`src/rtl/man_dist_pkg.sv`:
```
// Shared types and constants for the Manhattan-distance coprocessor blocks.
package man_dist_pkg;

   typedef enum logic [1:0] {
      IDLE = 2'd0,
      SEND = 2'd1,
      CSUM = 2'd2,
      DONE = 2'd3
   } tx_state_t;

   localparam int BYTES_RESULT = 3;

   typedef logic [7:0] byte_t;

   localparam byte_t MAN_DIST_OP = 8'd103;

endpackage

```
`src/rtl/rise_edge_det.sv`:
```
// Registered rising-edge detector: pulse is high while d is high and was low last cycle.
module rise_edge_det (
   input  logic clk,
   input  logic reset,
   input  logic d,
   output logic pulse
);

   logic r_d_q;

   // NOTE: sequential state uses non-blocking assignments so every flop samples pre-edge values.
   always_ff @(posedge clk or posedge reset) begin
      if (reset) r_d_q <= 1'b0;
      else       r_d_q <= d;
   end

   assign pulse = d & ~r_d_q;

endmodule

```
`src/rtl/man_dist_result_tx.sv`:
```
// Streams the captured distance result, LSB byte first, into the UART TX byte handshake.
// Optional feature: define MAN_DIST_TX_CHECKSUM_EN to append an XOR checksum byte.
module man_dist_result_tx
   import man_dist_pkg::*;
#(
   parameter int BYTES_RESULT = man_dist_pkg::BYTES_RESULT,
   parameter int DATA_W       = 8
) (
   input  logic                                 clk,
   input  logic                                 reset,
   input  logic                                 calc_ready,
   input  logic [BYTES_RESULT-1:0][DATA_W-1:0]  aux_result,
   input  logic                                 tx_ready,
   output logic [DATA_W-1:0]                    tx_data,
   output logic                                 tx_valid,
   output logic                                 busy,
   output logic                                 done,
   output logic                                 overrun
);

   localparam int                IDX_W    = $clog2(BYTES_RESULT + 1);
   localparam logic [IDX_W-1:0]  LAST_IDX = IDX_W'(BYTES_RESULT - 1);

   tx_state_t                              r_state, w_state_nxt;
   logic [BYTES_RESULT-1:0][DATA_W-1:0]    r_shadow, w_shadow_nxt;
   logic [IDX_W-1:0]                       r_idx, w_idx_nxt, w_idx_inc;
   logic [DATA_W-1:0]                      r_tx_data, w_tx_data_nxt;
   logic                                   r_tx_valid, w_tx_valid_nxt;
   logic                                   r_busy, r_done, w_done_nxt;
   logic                                   r_overrun, w_overrun_nxt;
   logic                                   w_trigger, w_hs;

   rise_edge_det u_rise_edge_det (
      .clk   (clk),
      .reset (reset),
      .d     (calc_ready),
      .pulse (w_trigger)
   );

`ifdef MAN_DIST_TX_CHECKSUM_EN
   logic [DATA_W-1:0] w_csum;

   always_comb begin
      w_csum = '0;
      for (int i = 0; i < BYTES_RESULT; i++) w_csum = w_csum ^ r_shadow[i];
   end
`endif

   assign w_hs      = r_tx_valid & tx_ready;
   assign w_idx_inc = r_idx + 1'b1;

   // NOTE: every variable gets a hold/default value first, so no path can infer a latch.
   always_comb begin
      w_state_nxt    = r_state;
      w_shadow_nxt   = r_shadow;
      w_idx_nxt      = r_idx;
      w_tx_data_nxt  = r_tx_data;
      w_tx_valid_nxt = r_tx_valid;
      w_done_nxt     = 1'b0;
      w_overrun_nxt  = r_overrun;

      // A trigger in any state but IDLE (DONE included) is dropped and flagged.
      if (w_trigger && r_state != IDLE) w_overrun_nxt = 1'b1;

      case (r_state)
         IDLE: begin
            if (w_trigger) begin
               w_shadow_nxt   = aux_result;
               w_idx_nxt      = '0;
               w_tx_data_nxt  = aux_result[0];
               w_tx_valid_nxt = 1'b1;
               w_overrun_nxt  = 1'b0;
               w_state_nxt    = SEND;
            end
         end
         SEND: begin
            if (w_hs) begin
               if (r_idx == LAST_IDX) begin
`ifdef MAN_DIST_TX_CHECKSUM_EN
                  w_tx_data_nxt  = w_csum;
                  w_state_nxt    = CSUM;
`else
                  w_tx_valid_nxt = 1'b0;
                  w_done_nxt     = 1'b1;
                  w_state_nxt    = DONE;
`endif
               end else begin
                  w_idx_nxt     = w_idx_inc;
                  w_tx_data_nxt = r_shadow[w_idx_inc];
               end
            end
         end
         CSUM: begin
            if (w_hs) begin
               w_tx_valid_nxt = 1'b0;
               w_done_nxt     = 1'b1;
               w_state_nxt    = DONE;
            end
         end
         DONE: begin
            w_state_nxt = IDLE;
         end
         default: begin
            w_tx_valid_nxt = 1'b0;
            w_state_nxt    = IDLE;
         end
      endcase
   end

   always_ff @(posedge clk or posedge reset) begin
      if (reset) begin
         r_state    <= IDLE;
         r_shadow   <= '0;
         r_idx      <= '0;
         r_tx_data  <= '0;
         r_tx_valid <= 1'b0;
         r_busy     <= 1'b0;
         r_done     <= 1'b0;
         r_overrun  <= 1'b0;
      end else begin
         r_state    <= w_state_nxt;
         r_shadow   <= w_shadow_nxt;
         r_idx      <= w_idx_nxt;
         r_tx_data  <= w_tx_data_nxt;
         r_tx_valid <= w_tx_valid_nxt;
         r_busy     <= (w_state_nxt != IDLE);
         r_done     <= w_done_nxt;
         r_overrun  <= w_overrun_nxt;
      end
   end

   assign tx_data  = r_tx_data;
   assign tx_valid = r_tx_valid;
   assign busy     = r_busy;
   assign done     = r_done;
   assign overrun  = r_overrun;

endmodule

```
`config.mk`:
```
export PLATFORM = ihp-sg13g2
export DESIGN_NAME = man_dist_result_tx
export DESIGN_NICKNAME = d
export VERILOG_FILES = /design/src/rtl/man_dist_pkg.sv /design/src/rtl/rise_edge_det.sv /design/src/rtl/man_dist_result_tx.sv
export SDC_FILE = /design/constraint.sdc
export NUM_CORES = 1
export LEC_CHECK = 0
export BUFFER_PORTS_ARGS = -buffer_cell sg13g2_buf_2
export CORE_ASPECT_RATIO = 1.1
export CORE_UTILIZATION = 40
export CTS_BUF_LIST = sg13g2_buf_8 sg13g2_buf_16
export DETAILED_ROUTE_END_ITERATION = 12
export PLACE_DENSITY = 0.73
export SLEW_MARGIN = 20
export SYNTH_ARGS = -nofsm -noshare
export SYNTH_HDL_FRONTEND = slang
export SYNTH_SLANG_ARGS = --single-unit
```
`constraint.sdc`:
```
create_clock -name clk -period 1.4 [get_ports clk]
set_clock_uncertainty 0.2 [all_clocks]
set_input_delay 0.28 -clock clk [delete_from_list [all_inputs] [get_ports clk]]
set_output_delay 0.28 -clock clk [all_outputs]
set_load 0.1 [all_outputs]
```
==> results.ini, run 1 <==
[clock_network]
cts_buffers = 9
cts.sinks = 41
clock_latency_ns = 0.17
tritoncts = built
cts.clk_slew.worst_paths_ns = 0.03
ctsLongestPathBuffers = 2
htree_levels = 3
clock-root-buffer = buf_8

[route]
drt-metal2-wl_microns = 2790
viasPerCell = 5.72
wl_metal4_microns = 40
detail_route.first_pass.iterations = 4
wl_metal3_microns = 2620
wl_microns = 5450
ant_nets = 0
via_count = 1316
first_iter_violations = 75
wl_per_cell_microns = 23.7
drc = 0

[die]
die_w_microns = 125
ioPinCount = 40
n_tap_cell = 0
die_area_sq_mm = 0.0167
die_h_microns = 134
rows = 25
initial_core_util_pct = 42.2
core_area_sq_mm = 0.00844

[logic_synthesis]
synth_cell_types = 21
synth_seq_cells = 41
syn_area_per_cell_sq_um = 21.7
syn-num-nets = 192
yosys-top-cells-count = dfrbpq_1 (41), mux2_1 (32), nand2b_1 (29), o21ai_1 (15), nand2_1 (12)
syn_inst = 164
yosysSeqAreaShare_pct = 56.4
syn_area_sq_mm = 0.00356
yosysTopAreaCell = dfrbpq_1
synth_area_leaders = dfrbpq_1 (56%), mux2_1 (16%), nand2b_1 (7.4%)
yosysWarnings = 1
yosysMostFrequentCell = dfrbpq_1
netlist.area_leader.share_pct = 56.4
synth_flop_cell = dfrbpq_1

[sta]
drv_fanout = 0
worst_slack_ns = 0.179
final.setup.tns_ns = 0
finalSetupViolations = 0
finalCritPeriodShare_pct = 87.2
finalHoldViolCount = 0
max_freq_mhz = 819
period_needed_ns = 1.22
slew_headroom_pct = 90.0
slew_viol_final = 0
rsz0062_at_grt = no
tightest_slew_ns = 0.251

[worst_setup_path]
criticalPathCategory = reg -> reg
arrival_ns = 1.07
critPathCaptureType = register
cp.required_ns = 1.25
crit_fanout = 8
startpoint_type = register

[global_routing]
grt_max_degree = 9
antenna_found_initial = 0
grt_pass1_wl_microns = 8820
globalRouteTotalUtil_pct = 4.94
overflow = 0
grt_pass1_vias = 1398

[flow_run]
drv_cap = 0

[pwr]
leakage_uw = 0.292
peakVddDrop_uv = 7560
powerDensity_mw_per_mm2 = 1220

[placed_design]
dp_hpwl_microns = 4340
io_buffer_count = 39
pre_cts_ws_ns = 0.106
place_inst = 213
place.gp.congestion = 0.473

[finish]
drive_gt1_share_pct = 27.0
fin_util_pct = 49.6
finalNonFillerCells = 230
num_antenna_cells = 0
area_growth_pct = 17.5
nets = 253

[status]
status = finished, final reports clean

[hold_path]
hp-class = in -> reg

-- worst max-delay path: stages (launching register included) --
cell and delay, ns:
dfrbpq_1 0.26, mux2_2 0.24, nor2b_2 0.20, mux2_1 0.21
-- layout make-up --
type | instances | area [sq um]
Fill cell | 489 | 4250
Sequential cell | 41 | 2010
Multi-Input combinational cell | 108 | 1330
Timing Repair Buffer | 61 | 575
Clock buffer | 9 | 212
Clock inverter | 7 | 38.1
Inverter | 4 | 23.6
-- final timing paths --
kind / from / cells past startpoint / slack (ns) / endpoint
max: r_state[0] / 3 / 0.18 / tx_data[1]
min: aux_result[23] / 2 / 0.1 / r_shadow[23]
max reg2reg: r_state[0] / 3 / 0.18 / tx_data[1]
min reg2reg: tx_data[5] / 1 / 0.11 / tx_data[5]
max in group asynchronous: reset / 3 / 0.51 / r_idx[0]
min in group asynchronous: reset / 2 / 0.17 / tx_data[2]
-- state kept, by name, indices dropped and copies added (netlist names) --
name,flops
u_rise_edge_det.r_d_q,1
r_state,2
r_idx,2
r_shadow,24
busy,1
done,1
tx_valid,1
tx_data,8
overrun,1
-- cell families (layout without fill, tap and decap cells) --
group	count (synthesis)	in the layout	synth area share, %
AND/OR/NAND/NOR	49	49	12.4
flip-flops	41	41	56.4
AO/OA/AOI/OAI	26	26	8.00
buffers and inverters	15	81	6.37
multiplexers	33	33	16.9
-- layer usage --
metal	up-vias	track usage [%]	part of all wire [%]
Metal5	-	0	0
Metal4	0	0	0.73
Metal3	5	8.20	48
Metal2	578	12.1	51
Metal1	733	-	-
-- report_power, final --
group | switching (uW) | total, uW | internal (uW)
Clock | 302 | 788 | 487
Sequential | 224 | 2580 | 2360
Combinational | 978 | 1740 | 762
-- timing repair --
action,in CTS,in global routing
hold buffers,0,1
setup buffers,0,0
resized for setup,0,0
endpoints found under the hold margin,0,1
-- layout by cell type (no fill, tap or decap), types with 2 or more instances in the layout --
cell type  instances
buf_4              2
buf_1             14
o21ai_1           15
buf_2             42
nor2b_2            2
buf_8             11
a21oi_1            2
nand2_1           12
inv_1             10
dfrbpq_1          40
a221oi_1           8
mux2_1            32
nand2b_1          29
-- through the flow --
step	total power [uW]	hold slack [ns]	area, sq um
global route	5380	0.0807	4190
finish	5110	0.0997	4190
CTS	5150	0.000920	4170
floorplan	4090	0.0991	3570
detailed placement	4350	0.107	3920
global placement	4340	0.107	3920
No activity file was read; power rests on OpenSTA's default activity.
==> inputs of run 2 (changes only) <==
--- a/config.mk
+++ b/config.mk
@@ -10,8 +10,8 @@
 export CORE_UTILIZATION = 40
 export CTS_BUF_LIST = sg13g2_buf_8 sg13g2_buf_16
 export DETAILED_ROUTE_END_ITERATION = 12
-export PLACE_DENSITY = 0.73
 export SLEW_MARGIN = 20
 export SYNTH_ARGS = -nofsm -noshare
 export SYNTH_HDL_FRONTEND = slang
+export SYNTH_HIERARCHICAL = 1
 export SYNTH_SLANG_ARGS = --single-unit
==> run 2 against run 1 <==
Design area down 0.65%. Synthesized area down 2.5%. Via count up 3.9%. Hold slack worse by 0.018 ns. Global-route usage about the same. Sequential share of layout area up 0.27 points. Synthesized cell count up 6.1%. First-iteration DRC count down 56%.
==> results.ini, run 2 <==
[status]
status = finished, final reports clean

[sta]
finalHoldViolCount = 0  ; unchanged
max_freq_mhz = 802  ; -2.1%
final.setup.tns_ns = 0  ; unchanged
slew_headroom_pct = 91.3  ; +1.3 points
rsz0062_at_grt = no
period_needed_ns = 1.25  ; +0.0258 ns
slew_viol_final = 0  ; unchanged
finalCritPeriodShare_pct = 89.0  ; +1.8 points
drv_fanout = 0  ; unchanged
finalSetupViolations = 0  ; unchanged
tightest_slew_ns = 0.218  ; -0.0329 ns

[die]
die_h_microns = 133  ; -0.94%
ioPinCount = 40  ; unchanged
die_area_sq_mm = 0.0164  ; -1.9%
n_tap_cell = 0  ; unchanged
die_w_microns = 124  ; -0.92%
rows = 25  ; unchanged
core_area_sq_mm = 0.00835  ; -1.1%
initial_core_util_pct = 41.6  ; -0.63 points

[pwr]
powerDensity_mw_per_mm2 = 1020  ; -16%
leakage_uw = 0.285  ; -2.3%
peakVddDrop_uv = 6960  ; -7.9%

[hold_path]
hp-start = aux_result[4]
hp-class = in -> reg
hold_depth = 3  ; +1

[finish]
most-common-layout-cells = buf_2 (44), dfrbpq_1 (41), inv_1 (28), mux2_1 (25), buf_1 (22)
nets = 269  ; +6.3%
stdcell_area_sq_mm = 0.00416  ; -0.65%
num_antenna_cells = 0  ; unchanged
mostFrequentLayoutCell = buf_2
largest_register_ffs = 24  ; unchanged
drive_gt1_share_pct = 23.6  ; -3.4 points
area_growth_pct = 19.8
regMostFlops = r_shadow

[global_routing]
antenna_found_initial = 0  ; unchanged
overflow = 0  ; unchanged
grt_pass1_vias = 1511  ; +8.1%
globalRouteTotalUtil_pct = 4.89  ; -0.050 points
grt_pass1_wl_microns = 8700  ; -1.3%
grt_max_degree = 9  ; unchanged

[worst_setup_path]
r2r-start = r_idx[0]
cp.required_ns = 1.24  ; about the same
rr_worst_depth = 6  ; +3
criticalPathCategory = reg -> reg
startpoint_type = register
arrival_ns = 1.09  ; +0.02 ns
crit_fanout = 8  ; unchanged
critPathCaptureType = register
crit_path_start = r_idx[0]

[route]
first_iter_violations = 33  ; -56%
drt-metal2-wl_microns = 2880  ; +3.4%
wl_per_cell_microns = 22.2  ; -6.4%
routed.top_layer = Metal4
via_count = 1367  ; +3.9%
ant_nets = 0  ; unchanged
wl_metal4_microns = 20  ; -50%
viasPerCell = 5.56  ; -2.9%
detail_route.first_pass.iterations = 4  ; unchanged
wl_microns = 5460  ; about the same
drc = 0  ; unchanged
wl_metal3_microns = 2550  ; -2.7%

[logic_synthesis]
syn_area_per_cell_sq_um = 19.9  ; -8.1%
yosysWarnings = 4  ; +3
synth-xor-area-share_pct = 0  ; unchanged
synth_flop_cell = dfrbpq_1
synth_seq_cells = 41  ; unchanged
yosysTopAreaCell = dfrbpq_1
syn-num-nets = 202  ; +5.2%
netlist.area_leader.share_pct = 57.9  ; +1.5 points
synth_cell_types = 21  ; unchanged
synth_mux_area_share_pct = 13.1  ; -3.8 points
synth_area_leaders = dfrbpq_1 (58%), mux2_1 (13%), a221oi_1 (5.0%)
synth_comb_area_leader = multiplexers
yosysSeqAreaShare_pct = 57.9  ; +1.5 points
yosysMostFrequentCell = dfrbpq_1
synthSimpleGateAreaFrac_pct = 9.04  ; -3.3 points
yosys-top-cells-count = dfrbpq_1 (41), mux2_1 (25), inv_1 (21), o21ai_1 (13), a221oi_1 (12)
syn_area_sq_mm = 0.00347  ; -2.5%
synth_compound_area_share_pct = 12.1  ; +4.1 points
syn_inst = 174  ; +6.1%

[flow_run]
drv_cap = 0  ; unchanged

[clock_network]
htree_levels = 3  ; unchanged
clock_latency_ns = 0.17  ; about the same
clock-root-buffer = buf_8
ctsLongestPathBuffers = 2  ; unchanged
cts.sinks = 41  ; unchanged
tritoncts = built
cts_buffers = 9  ; unchanged
post_cts_resized = 0  ; unchanged
cts.clk_slew.worst_paths_ns = 0.03  ; about the same

[placed_design]
dp_hpwl_microns = 4410  ; +1.7%
io_buffer_count = 39  ; unchanged
place.gp.congestion = 0.484  ; +2.4%
placed_area_sq_mm = 0.00389  ; -0.69%

## run 2: changes by cell type in the layout (fill, tap and decap cells not counted), moves of 4 or more
cell,before,now
inv_1,10,28
a21oi_1,2,8
nor2_1,0,8
buf_1,14,22
nand2b_1,29,7
a22oi_1,0,5
mux2_1,32,25
a221oi_1,8,12
## run 2: cell families after synthesis
logic type / count (synthesis)
simple gates: 37
flops: 41
buf+inv: 33
mux: 25
compound gates: 38
## run 2: worst max-delay path, cell delays in order, from the launching register on
cell and delay (ns):
dfrbpq_1 0.22, buf_1 0.17, buf_1 0.16, o21ai_1 0.07, a221oi_1 0.15, a221oi_1 0.07
a21oi_1 0.08
## run 2: final timing paths
kind                                          to  slack [ns]
max in group asynchronous            r_shadow[0]        0.46
max                                   tx_data[6]        0.15
min reg2reg                           tx_data[7]        0.09
min in group asynchronous  u_rise_edge_det/r_d_q        0.12
min                                   tx_data[4]        0.08
max reg2reg                           tx_data[6]        0.15
## run 2: layout make-up
cell class	instances	area (sq um)
fillers	489	4190
flip-flops and latches	41	2010
multi-input cells	100	1190
repair buffers	68	599
clock buffers	9	212
inverters	21	114
clock inverters	7	38.1
## run 2: per-layer routing
layer   up-vias  global-route usage, %
Metal2      588                   12.3
Metal1      773                      -
Metal4        0                      0
Metal5        -                      0
Metal3        6                   7.84
## run 2: stage by stage
step	utilization (%)	hold slack, ns	setup slack, ns	power (uW)	std cells
after CTS	49.8	0.0732	0.158	4270	246
after detailed placement	46.6	0.0846	0.138	3480	229
after floorplan	-	0.0991	0.0157	3220	174
after global routing	49.8	0.0750	0.0415	4440	246
after global placement	46.6	0.0886	0.151	3470	229
final	49.8	0.0820	0.154	4240	246
## run 2: where the power goes
part	internal (uW)	switching, uW
registers	2210	158
logic	409	674
clock network	486	298
total	3110	1130
## run 2: repair_timing
item                                   4_1_cts  5_1_grt
setup endpoints to repair                    0        0
endpoints found under the hold margin        1        0
hold buffers                                 1        0
setup buffers                                0        0
==> inputs of run 3 (changes only) <==
--- a/config.mk
+++ b/config.mk
@@ -5,11 +5,11 @@
 export SDC_FILE = /design/constraint.sdc
 export NUM_CORES = 1
 export LEC_CHECK = 0
-export BUFFER_PORTS_ARGS = -buffer_cell sg13g2_buf_2
 export CORE_ASPECT_RATIO = 1.1
 export CORE_UTILIZATION = 40
 export CTS_BUF_LIST = sg13g2_buf_8 sg13g2_buf_16
 export DETAILED_ROUTE_END_ITERATION = 12
+export DONT_BUFFER_PORTS = 1
 export SLEW_MARGIN = 20
 export SYNTH_ARGS = -nofsm -noshare
 export SYNTH_HDL_FRONTEND = slang
==> run 3 against run 2 <==
First-iteration DRC count up 97%. Critical path type unchanged. Critical path depth unchanged. Sequential cell count unchanged. Highest routed layer unchanged. Total power down 1.6%. Combinational power down 38%. Core utilization down 4.1 points. Via count down 3.9%. Sequential power up 15%.
==> results.ini, run 3 (same netlist as run 2, synthesis figures left out) <==
[route]
wl_metal3_microns = 2600  ; +1.9%
first_iter_violations = 65  ; +97%
wl_per_cell_microns = 27.7  ; +25%
detail_route.first_pass.iterations = 4  ; unchanged
via_count = 1314  ; -3.9%
ant_nets = 0  ; unchanged
wl_microns = 5680  ; +4.1%
drt-metal2-wl_microns = 3000  ; +3.9%
drc = 0  ; unchanged
wl_metal4_microns = 81  ; +310%
viasPerCell = 6.41  ; +15%

[die]
core_area_sq_mm = 0.00835  ; unchanged
die_h_microns = 133  ; unchanged
ioPinCount = 40  ; unchanged
die_area_sq_mm = 0.0164  ; unchanged
n_tap_cell = 0  ; unchanged
initial_core_util_pct = 41.6  ; unchanged
die_w_microns = 124  ; unchanged
rows = 25  ; unchanged

[clock_network]
htree_levels = 3  ; unchanged
clock-root-buffer = buf_8
tritoncts = built
cts.sinks = 41  ; unchanged
cts.clk_slew.worst_paths_ns = 0.03  ; about the same
clock_latency_ns = 0.17  ; about the same
cts_buffers = 9  ; unchanged
ctsLongestPathBuffers = 2  ; unchanged

[sta]
max_freq_mhz = 770  ; -4.1%
finalCritPeriodShare_pct = 92.8  ; +3.8 points
final.setup.tns_ns = 0  ; unchanged
rsz0062_at_grt = no
finalSetupViolations = 0  ; unchanged
period_needed_ns = 1.30  ; +0.0529 ns
slew_headroom_pct = 82.4  ; -8.9 points
worst_slack_ns = 0.101  ; -0.0529 ns
whs_ns = 0.0182  ; -0.0638 ns
drv_fanout = 0  ; unchanged
slew_viol_final = 0  ; unchanged
tightest_slew_ns = 0.441  ; +0.222 ns
finalHoldViolCount = 0  ; unchanged

[placed_design]
placed_area_sq_mm = 0.00353  ; -9.2%
dp_hpwl_microns = 4570  ; +3.6%
place.gp.congestion = 0.483  ; -0.23%
place_inst = 186  ; -19%
pre_cts_ws_ns = 0.110  ; -0.0279 ns
io_buffer_count = 0  ; -100%

[status]
status = finished, final reports clean

[finish]
area_growth_pct = 9.93
num_antenna_cells = 0  ; unchanged
most-common-layout-cells = dfrbpq_1 (41), inv_1 (28), mux2_1 (25), buf_1 (15), o21ai_1 (13)
finalNonFillerCells = 205  ; -17%
drive_gt1_share_pct = 11.7  ; -12 points
nets = 228  ; -15%
stdcell_area_sq_mm = 0.00382  ; -8.2%
regMostFlops = r_shadow
largest_register_ffs = 24  ; unchanged
mostFrequentLayoutCell = dfrbpq_1

[pwr]
leakage_uw = 0.305  ; +6.9%
peakVddDrop_uv = 6570  ; -5.6%
powerDensity_mw_per_mm2 = 1090  ; +7.3%

[worst_setup_path]
cp.required_ns = 1.24  ; about the same
crit_fanout = 5  ; -3
reg2reg_slack_ns = 0.10  ; -0.05 ns
criticalPathCategory = reg -> reg
arrival_ns = 1.14  ; +0.05 ns
critPathCaptureType = register
startpoint_type = register

[global_routing]
grt_pass1_wl_microns = 8810  ; +1.2%
overflow = 0  ; unchanged
globalRouteTotalUtil_pct = 4.91  ; +0.019 points
grt_max_degree = 9  ; unchanged
grt_pass1_vias = 1397  ; -7.5%
antenna_found_initial = 0  ; unchanged

[hold_path]
hp-class = in -> reg

[flow_run]
drv_cap = 0  ; unchanged

-- run 3: cell count changes in the layout (fill, tap and decap cells not counted), sizes merged --
cell / previous run / this run
buf: 76 / 35
-- run 3: routing by layer --
metal	track usage (%)	share of wire, %
Metal5	0	0
Metal4	0	1.4
Metal3	7.81	46
Metal2	12.5	53
-- run 3: per-stage QoR --
step | power (uW) | util [%]
after floorplan | 3220 | -
after global placement | 3370 | 42.3
after detailed placement | 3400 | 42.3
after CTS | 4200 | 45.5
after global routing | 4350 | 45.7
final | 4170 | 45.7
-- run 3: worst max-delay path: stages (launching register included) --
cell      delay, ns
dfrbpq_1       0.23
nor2b_2        0.13
nand4_1        0.13
buf_2          0.12
buf_1          0.12
a221oi_1       0.18
a21oi_1        0.06
-- run 3: power by group --
group / total (uW) / switching [uW] / internal, uW
registers: 2720 / 506 / 2210
logic: 665 / 318 / 347
clock network: 788 / 301 / 487
total: 4170 / 1120 / 3050
-- run 3: layout make-up --
| class | count | area, sq um |
|---|---|---|
| Clock inverter | 7 | 38.1 |
| Clock buffer | 9 | 212 |
| Inverter | 21 | 114 |
| Fill cell | 491 | 4530 |
| Sequential cell | 41 | 2010 |
| Timing Repair Buffer | 27 | 256 |
| Multi-Input combinational cell | 100 | 1190 |
-- run 3: final timing paths --
| kind | cells past startpoint | end | startpoint |
|---|---|---|---|
| worst max-delay path | 6 | tx_data[7] | r_state[0] |
| worst min-delay path | 2 | tx_data[4] | aux_result[4] |
| worst max register to register | 6 | tx_data[7] | r_state[0] |
| worst min register to register | 1 | r_shadow[8] | r_shadow[8] |
| max in group asynchronous | 2 | r_shadow[18] | reset |
| min in group asynchronous | 1 | u_rise_edge_det/r_d_q | reset |
-- run 3: timing repair --
item | CTS | global route
endpoints found under the hold margin | 1 | 0
gates resized for setup | 0 | 0
hold buffers | 1 | 0
setup buffers | 0 | 2
setup endpoints to repair | 0 | 2
